**config.mk**
```make
export PLATFORM = asap7
export DESIGN_NAME = aes_key_req_arbiter_flat
export DESIGN_NICKNAME = d
export VERILOG_FILES = /design/src/rtl/aes_pkg.sv /design/src/rtl/aes_key_req_arbiter_if.sv /design/src/rtl/aes_rr_arb2.sv /design/src/rtl/aes_key_req_arbiter.sv /design/src/flat_wrapper.sv
export SDC_FILE = /design/constraint.sdc
export NUM_CORES = 1
export LEC_CHECK = 0
export ABC_CLOCK_PERIOD_IN_PS = 420
export BUFFER_PORTS_ARGS = -buffer_cell BUFx2_ASAP7_75t_R
export CORE_MARGIN = 1
export CORE_UTILIZATION = 55
export CORNER = BC
export CTS_BUF_LIST = BUFx8_ASAP7_75t_R BUFx16f_ASAP7_75t_R
export DETAILED_ROUTE_END_ITERATION = 12
export PLACE_DENSITY = 0.94
export SYNTH_ARGS = -nofsm -noshare
export SYNTH_HDL_FRONTEND = slang
export SYNTH_HIERARCHICAL = 1
export SYNTH_MINIMUM_KEEP_SIZE = 0
export SYNTH_SLANG_ARGS = --single-unit
export TNS_END_PERCENT = 30
```
**constraint.sdc**
```tcl
# times in ps, capacitances in fF
create_clock -name aes_clk -period 420 [get_ports aes_clk]
set_clock_uncertainty 20 [all_clocks]
set_input_delay 21 -clock aes_clk [delete_from_list [all_inputs] [get_ports aes_clk]]
set_output_delay 21 -clock aes_clk [all_outputs]
set_load 0.5 [all_outputs]
```
**src/rtl/aes_pkg.sv**
```systemverilog
// ---------------------------------------------------------------------------
// aes_pkg
// Shared types and constants for the AES key-request arbiter slice.
//   - aes_key_t        : one round key as an 8-bit x rows x cols matrix
//   - aes_arb_state_t  : arbiter FSM states
//   - AES_MAX_ROUND    : highest legal round-key selector
//   - AES_SEL_W        : width of a round-key selector
// ---------------------------------------------------------------------------
package aes_pkg;

    localparam int AES_NO_ROWS   = 4;
    localparam int AES_NO_COLS   = 4;
    localparam int AES_MAX_ROUND = 10;
    localparam int AES_SEL_W     = 4;

    typedef logic [AES_NO_ROWS-1:0][AES_NO_COLS-1:0][7:0] aes_key_t;

    typedef enum logic [1:0] {
        IDLE     = 2'd0,
        WAIT_VLD = 2'd1,
        DELIVER  = 2'd2
    } aes_arb_state_t;

endpackage

```
**src/rtl/aes_key_req_arbiter_if.sv**
```systemverilog
// ---------------------------------------------------------------------------
// aes_key_req_arbiter_if
// Bundles the encryption-core, decryption-core and key-expander handshakes.
//   slave  : arbiter side (takes core requests and expander answers,
//            drives keys/valids back to the cores and requests to the expander)
//   master : environment side (cores + expander)
// ---------------------------------------------------------------------------
interface aes_key_req_arbiter_if #(
    parameter int NO_ROWS = aes_pkg::AES_NO_ROWS,
    parameter int NO_COLS = aes_pkg::AES_NO_COLS
);
    // encryption core
    logic                                 en_key_req_i;
    logic [aes_pkg::AES_SEL_W-1:0]        en_key_sel_i;
    logic                                 en_key_vld_o;
    logic [NO_ROWS-1:0][NO_COLS-1:0][7:0] en_cipher_key_o;
    // decryption core
    logic                                 de_key_req_i;
    logic [aes_pkg::AES_SEL_W-1:0]        de_key_sel_i;
    logic                                 de_key_vld_o;
    logic [NO_ROWS-1:0][NO_COLS-1:0][7:0] de_cipher_key_o;
    // key expander
    logic                                 exp_key_req_o;
    logic [aes_pkg::AES_SEL_W-1:0]        exp_key_sel_o;
    logic                                 exp_key_vld_i;
    logic [NO_ROWS-1:0][NO_COLS-1:0][7:0] exp_cipher_key_i;

    modport slave (
        input  en_key_req_i, en_key_sel_i, de_key_req_i, de_key_sel_i,
               exp_key_vld_i, exp_cipher_key_i,
        output en_key_vld_o, en_cipher_key_o, de_key_vld_o, de_cipher_key_o,
               exp_key_req_o, exp_key_sel_o
    );

    modport master (
        output en_key_req_i, en_key_sel_i, de_key_req_i, de_key_sel_i,
               exp_key_vld_i, exp_cipher_key_i,
        input  en_key_vld_o, en_cipher_key_o, de_key_vld_o, de_cipher_key_o,
               exp_key_req_o, exp_key_sel_o
    );
endinterface

```
**src/rtl/aes_rr_arb2.sv**
```systemverilog
// ---------------------------------------------------------------------------
// aes_rr_arb2
// Two-requester round-robin picker. Index 0 = encryption, 1 = decryption.
//   clk, srst   : clock, synchronous active-high reset
//   i_en        : picker may grant this cycle
//   i_req[1:0]  : pending requests
//   o_gnt_vld   : a grant is issued this cycle
//   o_gnt_idx   : index of the granted requester
// The priority pointer only moves on a tie; a lone requester is granted
// without disturbing whose turn the next tie is.
// ---------------------------------------------------------------------------
module aes_rr_arb2 (
    input  logic       clk,
    input  logic       srst,
    input  logic       i_en,
    input  logic [1:0] i_req,
    output logic       o_gnt_vld,
    output logic       o_gnt_idx
);
    logic r_prio_de;   // 1: decryption wins the next tie

    always_comb begin
        o_gnt_vld = i_en && (|i_req);
        o_gnt_idx = (&i_req) ? r_prio_de : i_req[1];
    end

    always_ff @(posedge clk) begin
        if (srst) begin
            r_prio_de <= 1'b0;
        end else if (i_en && (&i_req)) begin
            r_prio_de <= ~r_prio_de;
        end
    end
endmodule

```
**src/rtl/aes_key_req_arbiter.sv**
```systemverilog
// ---------------------------------------------------------------------------
// aes_key_req_arbiter
// Shares one AES key expander between the encryption and decryption cores.
//   aes_clk        : clock, rising edge
//   reset          : synchronous active-high reset
//   bus (slave)    : core request/selector/valid/key and expander handshake
//   bad_sel_o      : 1-cycle pulse, a request carried a selector > MAX_ROUND
//   exp_timeout_o  : 1-cycle pulse, expander did not answer in time
// Port 0 = encryption core, port 1 = decryption core.
// ---------------------------------------------------------------------------
module aes_key_req_arbiter
    import aes_pkg::*;
#(
    parameter int NO_ROWS        = AES_NO_ROWS,
    parameter int NO_COLS        = AES_NO_COLS,
    parameter int MAX_ROUND      = AES_MAX_ROUND,
    parameter int TIMEOUT_CYCLES = 64
) (
    input  logic                   aes_clk,
    input  logic                   reset,
    aes_key_req_arbiter_if.slave   bus,
    output logic                   bad_sel_o,
    output logic                   exp_timeout_o
);
    localparam int CNT_W = $clog2(TIMEOUT_CYCLES + 1);
    typedef logic [NO_ROWS-1:0][NO_COLS-1:0][7:0] key_t;

    logic [1:0]           w_req;
    logic [AES_SEL_W-1:0] w_sel [2];
    logic [1:0]           w_pending;
    logic [1:0]           w_bad_new;
    logic                 w_gnt_vld;
    logic                 w_gnt_idx;

    // served doubles as the core's registered key-valid: it is set on
    // delivery and cleared under exactly the conditions that drop valid.
    logic                 r_served     [2];
    logic [AES_SEL_W-1:0] r_served_sel [2];
    key_t                 r_key        [2];
    logic                 r_bad_seen   [2];
    logic [AES_SEL_W-1:0] r_bad_sel    [2];

    aes_arb_state_t       r_state;
    logic                 r_gnt_idx;
    logic [AES_SEL_W-1:0] r_exp_sel;
    logic                 r_exp_req;
    key_t                 r_exp_key;
    logic [CNT_W-1:0]     r_tmo_cnt;
    logic                 r_tmo_pulse;
    logic                 r_bad_pulse;

    assign w_req    = {bus.de_key_req_i, bus.en_key_req_i};
    assign w_sel[0] = bus.en_key_sel_i;
    assign w_sel[1] = bus.de_key_sel_i;

    generate
        for (genvar gi = 0; gi < 2; gi++) begin : g_port
            logic w_legal;
            logic w_dlv_hit;

            assign w_legal       = (w_sel[gi] <= AES_SEL_W'(MAX_ROUND));
            assign w_pending[gi] = w_req[gi] && w_legal &&
                                   !(r_served[gi] && (r_served_sel[gi] == w_sel[gi]));
            // Report an illegal selector once per (request, selector) episode.
            assign w_bad_new[gi] = w_req[gi] && !w_legal &&
                                   !(r_bad_seen[gi] && (r_bad_sel[gi] == w_sel[gi]));
            // Deliver only if the winner still wants the key it asked for.
            assign w_dlv_hit     = (r_state == DELIVER) && (r_gnt_idx == 1'(gi)) &&
                                   w_req[gi] && (w_sel[gi] == r_exp_sel);

            always_ff @(posedge aes_clk) begin
                if (reset) begin
                    r_served[gi]     <= 1'b0;
                    r_served_sel[gi] <= '0;
                    r_key[gi]        <= '0;
                    r_bad_seen[gi]   <= 1'b0;
                    r_bad_sel[gi]    <= '0;
                end else begin
                    r_bad_seen[gi] <= w_req[gi] && !w_legal;
                    r_bad_sel[gi]  <= w_sel[gi];
                    if (w_dlv_hit) begin
                        r_served[gi]     <= 1'b1;
                        r_served_sel[gi] <= w_sel[gi];
                        r_key[gi]        <= r_exp_key;
                    end else if (!w_req[gi] || (w_sel[gi] != r_served_sel[gi])) begin
                        r_served[gi] <= 1'b0;
                    end
                end
            end
        end
    endgenerate

    aes_rr_arb2 u_arb (
        .clk       (aes_clk),
        .srst      (reset),
        .i_en      (r_state == IDLE),
        .i_req     (w_pending),
        .o_gnt_vld (w_gnt_vld),
        .o_gnt_idx (w_gnt_idx)
    );

    always_ff @(posedge aes_clk) begin
        if (reset) begin
            r_state     <= IDLE;
            r_gnt_idx   <= 1'b0;
            r_exp_sel   <= '0;
            r_exp_req   <= 1'b0;
            r_exp_key   <= '0;
            r_tmo_cnt   <= '0;
            r_tmo_pulse <= 1'b0;
            r_bad_pulse <= 1'b0;
        end else begin
            r_tmo_pulse <= 1'b0;
            r_bad_pulse <= |w_bad_new;
            case (r_state)
                IDLE: begin
                    if (w_gnt_vld) begin
                        r_gnt_idx <= w_gnt_idx;
                        r_exp_sel <= w_sel[w_gnt_idx];
                        r_exp_req <= 1'b1;
                        r_tmo_cnt <= '0;
                        r_state   <= WAIT_VLD;
                    end
                end
                WAIT_VLD: begin
                    // Valid is checked first so it wins over a same-cycle timeout.
                    if (bus.exp_key_vld_i) begin
                        r_exp_key <= bus.exp_cipher_key_i;
                        r_exp_req <= 1'b0;
                        r_state   <= DELIVER;
                    end else if (r_tmo_cnt == CNT_W'(TIMEOUT_CYCLES - 1)) begin
                        // Last of TIMEOUT_CYCLES waiting cycles without an answer.
                        r_tmo_pulse <= 1'b1;
                        r_exp_req   <= 1'b0;
                        r_state     <= IDLE;
                    end else begin
                        r_tmo_cnt <= r_tmo_cnt + 1'b1;
                    end
                end
                DELIVER: begin
                    r_state <= IDLE;
                end
                default: begin
                    r_state <= IDLE;
                end
            endcase
        end
    end

    assign bus.en_key_vld_o    = r_served[0];
    assign bus.en_cipher_key_o = r_key[0];
    assign bus.de_key_vld_o    = r_served[1];
    assign bus.de_cipher_key_o = r_key[1];
    assign bus.exp_key_req_o   = r_exp_req;
    assign bus.exp_key_sel_o   = r_exp_sel;
    assign bad_sel_o           = r_bad_pulse;
    assign exp_timeout_o       = r_tmo_pulse;
endmodule

```
**src/flat_wrapper.sv**
```systemverilog
// flat-port wrapper written by rule: the top's interface ports become plain ports
module aes_key_req_arbiter_flat import aes_pkg::*;
#(
    parameter int NO_ROWS        = AES_NO_ROWS,
    parameter int NO_COLS        = AES_NO_COLS,
    parameter int MAX_ROUND      = AES_MAX_ROUND,
    parameter int TIMEOUT_CYCLES = 64
)
  (aes_clk, reset, bad_sel_o, exp_timeout_o, bus_en_key_req_i, bus_en_key_sel_i, bus_de_key_req_i, bus_de_key_sel_i, bus_exp_key_vld_i, bus_exp_cipher_key_i, bus_en_key_vld_o, bus_en_cipher_key_o, bus_de_key_vld_o, bus_de_cipher_key_o, bus_exp_key_req_o, bus_exp_key_sel_o);
  aes_key_req_arbiter_if #(.NO_ROWS(NO_ROWS), .NO_COLS(NO_COLS)) bus_i ();
  input  logic aes_clk;
  input  logic reset;
  output logic bad_sel_o;
  output logic exp_timeout_o;
  input wire logic [$bits(bus_i.en_key_req_i)-1:0] bus_en_key_req_i;
  input wire logic [$bits(bus_i.en_key_sel_i)-1:0] bus_en_key_sel_i;
  input wire logic [$bits(bus_i.de_key_req_i)-1:0] bus_de_key_req_i;
  input wire logic [$bits(bus_i.de_key_sel_i)-1:0] bus_de_key_sel_i;
  input wire logic [$bits(bus_i.exp_key_vld_i)-1:0] bus_exp_key_vld_i;
  input wire logic [$bits(bus_i.exp_cipher_key_i)-1:0] bus_exp_cipher_key_i;
  output wire logic [$bits(bus_i.en_key_vld_o)-1:0] bus_en_key_vld_o;
  output wire logic [$bits(bus_i.en_cipher_key_o)-1:0] bus_en_cipher_key_o;
  output wire logic [$bits(bus_i.de_key_vld_o)-1:0] bus_de_key_vld_o;
  output wire logic [$bits(bus_i.de_cipher_key_o)-1:0] bus_de_cipher_key_o;
  output wire logic [$bits(bus_i.exp_key_req_o)-1:0] bus_exp_key_req_o;
  output wire logic [$bits(bus_i.exp_key_sel_o)-1:0] bus_exp_key_sel_o;
  assign bus_i.en_key_req_i = bus_en_key_req_i;
  assign bus_i.en_key_sel_i = bus_en_key_sel_i;
  assign bus_i.de_key_req_i = bus_de_key_req_i;
  assign bus_i.de_key_sel_i = bus_de_key_sel_i;
  assign bus_i.exp_key_vld_i = bus_exp_key_vld_i;
  assign bus_i.exp_cipher_key_i = bus_exp_cipher_key_i;
  assign bus_en_key_vld_o = bus_i.en_key_vld_o;
  assign bus_en_cipher_key_o = bus_i.en_cipher_key_o;
  assign bus_de_key_vld_o = bus_i.de_key_vld_o;
  assign bus_de_cipher_key_o = bus_i.de_cipher_key_o;
  assign bus_exp_key_req_o = bus_i.exp_key_req_o;
  assign bus_exp_key_sel_o = bus_i.exp_key_sel_o;
  aes_key_req_arbiter #(.NO_ROWS(NO_ROWS), .NO_COLS(NO_COLS), .MAX_ROUND(MAX_ROUND), .TIMEOUT_CYCLES(TIMEOUT_CYCLES)) u_core (.aes_clk(aes_clk), .reset(reset), .bus(bus_i), .bad_sel_o(bad_sel_o), .exp_timeout_o(exp_timeout_o));
endmodule
```
### Word level (Yosys, flattened, before mapping)

Memories as Yosys holds them, arrays and structs flattened.
Index checks and enable logic that the tools add are counted.

| storage, ports and cells | value |
|---|---|
| bits in registers | 146 |
| memory bits (writable) | 276 |
| input bits | 141 |
| output and inout port bits | 265 |
| word-level logic and storage cells | 151 |
| memories | 5 |

| cells by class | value |
|---|---|
| $add $sub $neg | 1 |
| $lt $le $gt $ge | 3 |
| equality and inequality tests | 15 |
| multiplexer cells | 46 |
| bitwise logic cells | 16 |
| reductions and logical operators | 41 |

Memories:

| name | depth | width | rd ports | clocked after Yosys merged registers in | write ports | RTL line | text |
|---|---|---|---|---|---|---|---|
| u_core.r_key | 2 | 128 | 2 | 0 | 2 | aes_key_req_arbiter.sv:39 | `key_t r_key [2];` |
| u_core.r_bad_sel | 2 | 4 | 2 | 0 | 2 | aes_key_req_arbiter.sv:41 | `logic [AES_SEL_W-1:0] r_bad_sel [2];` |
| u_core.r_served_sel | 2 | 4 | 2 | 0 | 2 | aes_key_req_arbiter.sv:38 | `logic [AES_SEL_W-1:0] r_served_sel [2];` |
| u_core.r_bad_seen | 2 | 1 | 2 | 0 | 2 | aes_key_req_arbiter.sv:40 | `logic r_bad_seen [2];` |
| u_core.r_served | 2 | 1 | 2 | 0 | 2 | aes_key_req_arbiter.sv:37 | `logic r_served [2];` |

Operators by type and width:

| cell | count |
|---|---|
| $mux W128 | 2 |
| $mux W1 | 28 |
| $mux W4 | 7 |
| $eq A4 B4 Y1 | 6 |
| $mux W7 | 3 |
| $logic_and A1 B1 Y1 | 20 |
| $pmux W7 S2 | 1 |
| $or A1 B1 Y1 | 12 |
| $le A4 B4 Y1 const B | 2 |
| $logic_not A1 Y1 | 8 |
| $ne A4 B4 Y1 | 2 |
| $reduce_and A2 Y1 | 4 |
| $add A7 B1 Y7 const B | 1 |
| $eq A7 B6 Y1 const B | 1 |
| $mux W2 | 3 |
| $ne A2 B2 Y1 const B | 2 |
| $pmux W2 S2 | 1 |
| $reduce_and A4 Y1 | 1 |
| $reduce_or A2 Y1 | 2 |
| $ne A3 B2 Y1 const B | 1 |
| $not A1 Y1 | 3 |
| $reduce_and A3 Y1 | 1 |
| $reduce_or A3 Y1 | 1 |
| $eq A2 B1 Y1 const B | 1 |
| other kinds (8) | 9 |

### Longest topological paths before layout

Gate-level depths: netlist of run 1.

| logic depth | value |
|---|---|
| word-level depth | 10 |
| gate-level depth with buffers | 10 |
| depth with buffers taken out | 9 |

### Cells and area by module

Netlist of run 1, hierarchy kept.

Modules (own cells, without submodules):

| module | instances | cells each | area an instance (um2) | seq. area each (um2) |
|---|---|---|---|---|
| aes_key_req_arbiter | 1 | 1468 | 224.940 | 122.764 |
| aes_rr_arb2 | 1 | 7 | 0.962 | 0.292 |

### Worst setup path before layout of run 1

No wires, ideal clock.

| timing path | value |
|---|---|
| kind | reg-to-reg |
| start point | mem u_core.r_served_sel[1][0] |
| end point | reg u_core.r_tmo_cnt[3] |
| library setup time | 15.3 ps |
| data arrival time | 219.1 ps |
| required time | 384.7 ps |
| path slack | 165.5 ps |
| cell stages (with the launch flop) | 9 |
| buffers on the path | 0 |
| clock period less this slack | 254.5 ps |
| cells stage by stage | DFFHQNx1 > INVx1 > AO222x2 > OR4x1 > AND3x1 > OA21x2 > NAND2x1 > OA21x2 > AO221x1 |

RTL lines:

| element | RTL line | text |
|---|---|---|
| from (decl) | aes_key_req_arbiter.sv:38 |  |
| to (signal assigned) | aes_key_req_arbiter.sv:137 | `r_tmo_cnt <= r_tmo_cnt + 1'b1;` |
| to (decl) | aes_key_req_arbiter.sv:48 | `logic [CNT_W-1:0] r_tmo_cnt;` |

### Worst setup path after layout of run 1

| timing path | value |
|---|---|
| start point | reg u_core.r_state[1] |
| end point | reg u_core/r_exp_key[51] (netlist bit) |

| between the ends | value |
|---|---|
| longest elaborated chain between the ends | 2 |

Ends and longest elaborated chain:

| element | RTL line | text |
|---|---|---|
| from (decl) | aes_key_req_arbiter.sv:43 | `aes_arb_state_t r_state;` |
| from (signal assigned) | aes_key_req_arbiter.sv:104 | `r_state <= IDLE;` |
| from (signal assigned) | aes_key_req_arbiter.sv:122 | `r_state <= WAIT_VLD;` |
| from (signal assigned) | aes_key_req_arbiter.sv:130 | `r_state <= DELIVER;` |
| $eq A2 B1 Y1 | aes_key_req_arbiter.sv:115 | `case (r_state)` |
| $reduce_and A2 Y1 (no line) | n/a |  |
| to (signal assigned) | aes_key_req_arbiter.sv:128 | `r_exp_key <= bus.exp_cipher_key_i;` |
| to (decl) | aes_key_req_arbiter.sv:47 | `key_t r_exp_key;` |

Every way passes these cells.
A chain may end at the register's enable or synchronous reset.

==> results of run 1 <==
kinds of logic after synthesis:
group | after synthesis | synth area share [%]
compound gates | 433 | 25.9
xor+xnor | 19 | 1.36
buf+inv | 404 | 10.5
simple gates | 197 | 7.85
flops | 422 | 54.5
sequential cells by signal (all words and copies together), names as in the netlist, 4 cells and up:
| name | flops |
|---|---|
| u_core/bus.exp_key_sel_o | 4 |
| u_core/r_exp_key | 128 |
| u_core/r_key | 256 |
| u_core/r_served_sel | 8 |
| u_core/r_bad_sel | 8 |
| u_core/r_tmo_cnt | 7 |
worst paths after layout:
check	end	slack, ps
max	u_core/r_exp_key[51]	91
min	u_core/r_exp_key[38]	2
max reg2reg	u_core/r_exp_key[51]	91
min reg2reg	u_core/r_key[0][40]	16
tightest hold or removal path, delay by kind of cell:
kind | cells | cell delay, ps
buffers and inverters | 5 | 60
AOI/OAI and AO/OA | 1 | 21
placed cells by master (no fill, tap or decap), types with 5 or more instances in the layout:
cell type	count
AND2x2	11
AND3x1	9
AND4x1	8
AO21x1	7
BUFx2	975
BUFx3	25
BUFx6f	10
BUFx8	55
DFFHQNx1	422
INVx1	306
NAND2x1	140
NOR2x1	9
OA211x2	137
OA21x2	5
OAI21x1	5
OAI22x1	266
OR4x1	5
XNOR2x2	13
metal layers:
metal | global-route usage (%) | wire [um] | vias up
M6 | 0 | 0 | 0
M3 | 32.8 | 3710 | 1962
M4 | 3.83 | 858 | 421
M1 | - | - | 6843
M2 | 29.9 | 1990 | 9946
M5 | 5.01 | 427 | 0
M7 | 0 | 0 | -
cells in the mapped netlist (all sizes together):
library cell  count
NOR3              1
XOR2              5
NAND2           141
AO22              1
AO221             3
AND3              9
AND4              8
DFFHQN          422
OA22              1
OR4               5
OAI21             5
OR5               4
AOI21             1
OA21              5
XNOR2            14
BUF             116
AOI211            4
AND5              2
OAI22           266
AND2             11
AOI22             1
INV             288
AO222             1
NOR2             10
OR3               6
OA211           137
AO21              8
layout make-up:
class | instances | area (um2)
fill | 1218 | 98.5
timing repair buffer | 1010 | 74.7
sequential | 422 | 123
inverter | 288 | 12.6
multi-input combinational | 649 | 79.4
clock inverter | 26 | 1.33
tap | 148 | 4.32
clock buffer | 55 | 9.62
power groups by stage:
| stage | logic [W] | registers (W) | clock network, W |
|---|---|---|---|
| 2_1_floorplan | 0.000209 | 0.00169 | 0 |
| 3_3_place_gp | 0.000244 | 0.00170 | 0 |
| 3_5_place_dp | 0.000247 | 0.00170 | 0 |
| 4_1_cts | 0.000344 | 0.00165 | 0.00114 |
| 5_1_grt | 0.000407 | 0.00166 | 0.00120 |
| 6_report | 0.000397 | 0.00166 | 0.00116 |
metrics by stage:
stage | util, % | power (W) | cell area (um2)
after floorplan | - | 0.00190 | 226
after global placement | 62.6 | 0.00194 | 253
after detailed placement | 62.6 | 0.00195 | 253
after CTS | 72.7 | 0.00313 | 293
after global routing | 75.6 | 0.00326 | 305
final | 75.6 | 0.00322 | 305
what timing repair did:
action,in CTS,in global routing
setup buffers,0,0
hold endpoints to repair,172,170
hold buffers,407,163
==> reports/metrics.cfg, run 1 <==
[run_status]
status = complete, no violations

[sta]
relSlewSlack_pct = 29.3
setup_tns_ps = 0
final-hold-violation-count = 0
fmax_mhz = 3040
setup_ws_ps = 91.3
min_period_ps = 329
drv_slew = 0
rsz0062_at_grt = no
setup_viol = 0
fin_hold_ws_ps = 2.49
fin_crit_sh_pct = 78.3
worstMarginPinSlew_ps = 226

[final_layout]
antennaDiodeCount = 0
stdcell_count = 2598
area_growth_pct = 35.0
layout-drive-gt1-share_pct = 51.0
nNetsFinal = 2557

[floorplan]
fp-row-count = 74
dieWidth_um = 22.3
die_area_um2 = 496
fp.dieH_um = 22.3
initial_core_util_pct = 56.0
design.portCount = 406
core_area_um2 = 404

[logic_synthesis]
syn_nets = 1616
synth_area_um2 = 226
seq_area_frac_synth_pct = 54.5
synth_top_area_cell = DFFHQNx1
syn_inst = 1475
synth_top_cell_area_share_pct = 54.5
ys.warnings.count = 34
ys_top_cells_by_area = DFFHQNx1, OAI22x1, OA211x2, INVx1, NAND2x1
syn_area_per_cell_um2 = 0.153
ys_types = 35
yosys_register_bits = 422

[power]
power_density_nw_per_um2 = 10500
combPwrFrac_pct = 12.3
p_seq_share_pct = 51.5
switchingPower_w = 0.000798
clockPowerShare_pct = 36.1
leakage_nw = 180
p_int_w = 0.00242
vdd_drop_max_mv = 3.83
p_sw_share_pct = 24.8

[worst_hold_path]
hold_depth = 6
min-delay-path-class = primary input to flop
worstHoldStart = bus_exp_cipher_key_i[38]

[grt]
grt_start_max_net_pins = 151
grt_usage_pct = 14.8
grt_first_pass_wirelength_um = 9510
grt_pass1_vias = 17235
overflow = 0

[route]
drt-initial-drc-count = 427
dr_total_vias = 19172
post_drt_wl_per_cell_um = 2.69
ant_nets = 0
wirelength_um = 6980
drc_errors = 0
vias_per_cell = 7.38
drt_first_pass_iters = 4

[worst_setup_path]
start_kind = flop
cp_max_fo = 56
slowest_stage = DFFHQNx1
crit_arrival_ps = 365
path_depth = 6
path_class = flop to flop
r2r_cells = 6
crit_chain = INVx2 > OR3x4 > BUFx6f > NAND2x1 > OA211x2 > BUFx2
max_stage_delay_ps = 62
timing.rr.start = u_core/r_state[1]
cp-end-kind = flop
required_ps = 457
critPathBufInv = 3
crit_start = u_core/r_state[1]
cp_top_family = simple AND/OR/NAND/NOR gates

[clock_network]
h-tree-depth = 2
clockRootBuffer = BUFx8
clk_pin_slew_worst_paths_ps = 15
clockBufferDepth = 3
cts_resized = 0
clk_latency_ps = 66
cts_tree = built
clock-sinks = 422
cts_buffers = 45

[placement]
placed_cells_incl_taps = 1947
dp_slack_ps = 115
routabilityCongestion = 0.567
hpwl_um = 3640
io_buffers = 405

[flow_run]
max_cap_violations = 0

Note: power is estimated with default switching activity, not from simulation.
==> inputs of run 2 (changes only) <==
--- a/config.mk
+++ b/config.mk
@@ -5,7 +5,7 @@
 export SDC_FILE = /design/constraint.sdc
 export NUM_CORES = 1
 export LEC_CHECK = 0
-export ABC_CLOCK_PERIOD_IN_PS = 420
+export ABC_CLOCK_PERIOD_IN_PS = 310
 export BUFFER_PORTS_ARGS = -buffer_cell BUFx2_ASAP7_75t_R
 export CORE_MARGIN = 1
 export CORE_UTILIZATION = 55
==> constraint.sdc (replaced) <==
# times in ps, capacitances in fF
create_clock -name aes_clk -period 310 [get_ports aes_clk]
set_clock_uncertainty 20 [all_clocks]
set_input_delay 15.5 -clock aes_clk [delete_from_list [all_inputs] [get_ports aes_clk]]
set_output_delay 15.5 -clock aes_clk [all_outputs]
set_load 0.5 [all_outputs]
==> run 2 against run 1 <==
Effect of this change: cell area grew 3.6%; total power grew 39%; worst setup slack lost 73 ps; final cell count grew 5.3%; non-clock buffer count grew 139; global-route usage grew 0.22 points; critical path type unchanged; combinational power grew 46%; worst hold slack lost 1.6 ps; critical endpoint is now u_core/r_served_sel[1][2]; via count grew 6.9%; sequential power grew 36%; highest routed layer is now M7.
==> reports/metrics.cfg, run 2 (synthesized netlist as in run 1, its figures left out) <==
[grt]
grt_usage_pct = 15.0
grtUsagem4_pct = 3.83
grt_util_m3_pct = 33.3
grt_start_max_net_pins = 83
grt_pass1_vias = 17512
overflow = 0
use_m2_pct = 30.0
grt_first_pass_wirelength_um = 9650
gr-max-usage-layer = M3

[final_layout]
layout_commonest_cell = BUFx2
layout-drive-gt1-share_pct = 53.8
regArea_um2 = 123
multi_input_area_um2 = 79.4
largest_register_ffs = 256
area_growth_pct = 39.9
nFillCells = 1163
nNetsFinal = 2697
final_cell_mix = BUFx2, DFFHQNx1, INVx1
fin_area_um2 = 316
reg_top3 = u_core/r_key x256, u_core/r_exp_key x128
antennaDiodeCount = 0
regMostFlops = u_core/r_key

[worst_setup_path]
cp-end-kind = flop
max_stage_delay_ps = 58
reg2reg_slack_ps = 18
critPathBufInv = 3
cp_top_family = simple AND/OR/NAND/NOR gates
required_ps = 346
crit_arrival_ps = 328
cp_max_fo = 24
start_kind = flop
path_class = flop to flop
crit_chain = INVx1 > OR5x1 > OR3x4 > BUFx3 > OAI22x1 > BUFx2
slowest_stage = OR3x4

[route]
post_drt_wl_per_cell_um = 2.84
drc_errors = 0
drt-initial-drc-count = 458
drt_first_pass_iters = 4
wirelength_um = 7760
dr_total_vias = 20486
vias_per_cell = 7.49
ant_nets = 0

[sta]
final-hold-violation-count = 0
rsz0062_at_grt = no
relSlewSlack_pct = 41.6
min_period_ps = 292
setup_viol = 0
fmax_mhz = 3430
fin_crit_sh_pct = 94.1
setup_tns_ps = 0
worstMarginPinSlew_ps = 187
setup_ws_ps = 18.2
drv_slew = 0

[power]
leakage_nw = 189
power_density_nw_per_um2 = 14100
total_power_w = 0.00447
vdd_drop_max_mv = 5.55

[clock_network]
ctsHoldBuffers = 409
clockBufferDepth = 3
clockRootBuffer = BUFx8
clk_latency_ps = 65
cts_buffers = 46
h-tree-depth = 2
cts_tree = built
clk_pin_slew_worst_paths_ps = 13
cts_resized = 0
cts_setup_buffers = 0
clock-sinks = 422

[floorplan]
fp.dieH_um = 22.3
core_area_um2 = 404
dieWidth_um = 22.3
die_area_um2 = 496
design.portCount = 406
initial_core_util_pct = 56.0
fp-row-count = 74

[placement]
hpwl_um = 3740
dp_slack_ps = 35.5
placedInstanceArea_um2 = 254
routabilityCongestion = 0.573
io_buffers = 405

[flow_run]
max_cap_violations = 0

[worst_hold_path]
min-delay-path-class = primary input to flop

[run_status]
status = complete, no violations

-- run 2: path summary, 6_finish.rpt --
kind,startpoint,to,cells past startpoint
setup / recovery,u_core/r_state[0],u_core/r_served_sel[1][2],6
hold / removal,bus_exp_cipher_key_i[56],u_core/r_exp_key[56],6
setup reg to reg,u_core/r_state[0],u_core/r_served_sel[1][2],6
hold reg to reg,u_core/r_key[0][112],u_core/r_key[0][112],1
-- run 2: final cells by class --
| type | count | area share (%) |
|---|---|---|
| Inverter | 288 | 3.99 |
| Clock inverter | 24 | 0.397 |
| Multi-Input combinational cell | 649 | 25.1 |
| Clock buffer | 56 | 3.19 |
| Timing Repair Buffer | 1149 | 27.0 |
| Sequential cell | 422 | 38.9 |
| Tap cell | 148 | 1.37 |
-- run 2: per-stage QoR --
step | std cells | utilization, % | hold WS, ps
final | 2736 | 78.3 | 0.877
after global routing | 2736 | 78.3 | -0.418
after CTS | 2450 | 73.2 | -46.8
after detailed placement | 1961 | 63.0 | 15.3
after global placement | 1961 | 63.0 | 15.3
after floorplan | 1475 | - | -8.95
-- run 2: metal layers --
metal,routed length (um),up-vias
M1,-,7124
M6,4,2
M3,4170,2180
M4,911,492
M2,2170,10684
M7,4,-
M5,506,4
-- run 2: power breakdown --
group,switching (W),internal [W],total (W)
Clock,0.000778,0.000863,0.00164
Sequential,0.0000967,0.00215,0.00225
Combinational,0.000252,0.000327,0.000580
Total,0.00113,0.00334,0.00447
-- run 2: worst reg2reg max path, delay by kind of cell, from the launching register on --
family / cells / stage delay [ps]
simple gates: 2 / 99
buf+inv: 3 / 91
flops: 1 / 56
compound gates: 1 / 18
==> inputs of run 3 (changes only) <==
--- a/config.mk
+++ b/config.mk
@@ -12,7 +12,7 @@
 export CORNER = BC
 export CTS_BUF_LIST = BUFx8_ASAP7_75t_R BUFx16f_ASAP7_75t_R
 export DETAILED_ROUTE_END_ITERATION = 12
-export PLACE_DENSITY = 0.94
+export PLACE_DENSITY = 0.82
 export SYNTH_ARGS = -nofsm -noshare
 export SYNTH_HDL_FRONTEND = slang
 export SYNTH_HIERARCHICAL = 1
==> run 3 against run 2 <==
Effect of this change: non-clock buffer count up 11; worst setup slack better by 17 ps; total power up 2.5%; first-iteration DRC count down 3.9%; fmax up 6.0%; critical path depth up 2; global-route usage down 1.2 points; worst hold slack better by 2.0 ps; sequential share of layout area down 0.30 points; register-to-register slack better by 17 ps; via count down 2.5%; combinational power about the same.
==> reports/metrics.cfg, run 3 (synthesized netlist as in run 1, its figures left out) <==
[clock_network]
clockRootBuffer = BUFx8
clock-sinks = 422
clockBufferDepth = 3
clk_pin_slew_worst_paths_ps = 13
clk_latency_ps = 66
cts_resized = 0
cts_buffers = 46
h-tree-depth = 2
cts_tree = built

[route]
wl_m2_um = 2120
maxUsedRoutingLayer = M5
drc_errors = 0
dr_total_vias = 19973
ant_nets = 0
post_drt_wl_per_cell_um = 2.61
route.m3.wl_um = 3840
wl_m4_um = 815
wirelength_um = 7170
vias_per_cell = 7.26
drt_first_pass_iters = 4
drt-initial-drc-count = 440

[worst_setup_path]
crit_arrival_ps = 313
r2r_cells = 8
path_class = flop to flop
required_ps = 347
timing.rr.start = u_core/r_served_sel[1][0]
reg2reg_slack_ps = 35
start_kind = flop
cp_max_fo = 10
cp-end-kind = flop
worstReg2RegEnd = u_core/r_tmo_cnt[5]
crit_start = u_core/r_served_sel[1][0]

[sta]
fin_crit_sh_pct = 88.8
rsz0062_at_grt = no
fmax_mhz = 3630
worstMarginPinSlew_ps = 194
setup_viol = 0
setup_tns_ps = 0
final-hold-violation-count = 0
min_period_ps = 275
relSlewSlack_pct = 39.5
drv_slew = 0
fin_hold_ws_ps = 2.88

[worst_hold_path]
hold_depth = 6
min-delay-path-class = primary input to flop
worst_hold_path.endpoint = u_core/r_exp_key[50]
worstHoldStart = bus_exp_cipher_key_i[50]

[final_layout]
final_cell_mix = BUFx2, DFFHQNx1, INVx1
largest_register_ffs = 256
antennaDiodeCount = 0
nNetsFinal = 2708
layout_commonest_cell = BUFx2
area_growth_pct = 41.0
regMostFlops = u_core/r_key
layout-drive-gt1-share_pct = 54.3
reg_top3 = u_core/r_key x256, u_core/r_exp_key x128

[run_status]
status = complete, no violations

[floorplan]
design.portCount = 406
die_area_um2 = 496
initial_core_util_pct = 56.0
fp-row-count = 74
dieWidth_um = 22.3
fp.dieH_um = 22.3
core_area_um2 = 404

[grt]
grt_usage_pct = 13.8
overflow = 0
grt_pass1_vias = 17047
grt_first_pass_wirelength_um = 8990
grt_start_max_net_pins = 89

[power]
leakage_nw = 191
power_density_nw_per_um2 = 14400
vdd_drop_max_mv = 5.72

[flow_run]
max_cap_violations = 0

[placement]
hpwl_um = 3670
io_buffers = 405
routabilityCongestion = 0.567

-- run 3: cell count changes in the layout (fill, tap and decap cells not counted), sizes merged --
cell	change
BUF	+22
INV	-7
-- run 3: report_power, final --
part	switching [W]	internal (W)	total, W
clock	0.000770	0.000986	0.00176
sequential	0.0000912	0.00215	0.00224
combinational	0.000248	0.000333	0.000582
-- run 3: final cells by class --
type,count,area (um2)
multi-input cells,649,79.4
inverters,288,12.6
repair buffers,1160,86.6
well taps,148,4.32
clock inverters,17,0.889
fillers,1282,85.0
flip-flops and latches,422,123
clock buffers,67,11.7
-- run 3: timing repair --
item	in CTS	in global routing
hold buffers	412	293
endpoints found under the hold margin	166	163
setup buffers	0	0
-- run 3: per-layer routing --
layer	global-route usage, %	vias up
M3	29.1	1933
M6	0	0
M7	0	-
M2	29.0	10471
M1	-	7147
M5	4.90	0
M4	3.88	422
-- run 3: worst max path at each step --
stage | end | depth (start not counted)
finish | u_core/r_tmo_cnt[5] | 8
global route | u_core/r_tmo_cnt[5] | 8
CTS | u_core/r_served_sel[1][1] | 6
detailed placement | u_core/r_tmo_cnt[4] | 8
global placement | u_core/r_tmo_cnt[3] | 8
floorplan | u_core/r_tmo_cnt[3] | 8
-- run 3: metrics by stage --
stage               area (um2)  power, W  util [%]  cells  worst slack [ps]
floorplan                  226   0.00257         -   1475              55.5
global placement           255   0.00264      63.1   1962              44.3
detailed placement         255   0.00265      63.1   1962              40.9
CTS                        297   0.00443      73.7   2458              43.2
global route               319   0.00465      78.9   2751              31.3
finish                     319   0.00458      78.9   2751              34.8
-- run 3: critical path, stage by stage, from the launching register on --
cell,delay (ps)
DFFHQNx1,42
INVx1,14
AO222x2,32
OR4x1,28
AND3x1,19
OA21x2,21
NAND2x1,35
OA21x2,29
AO221x1,24
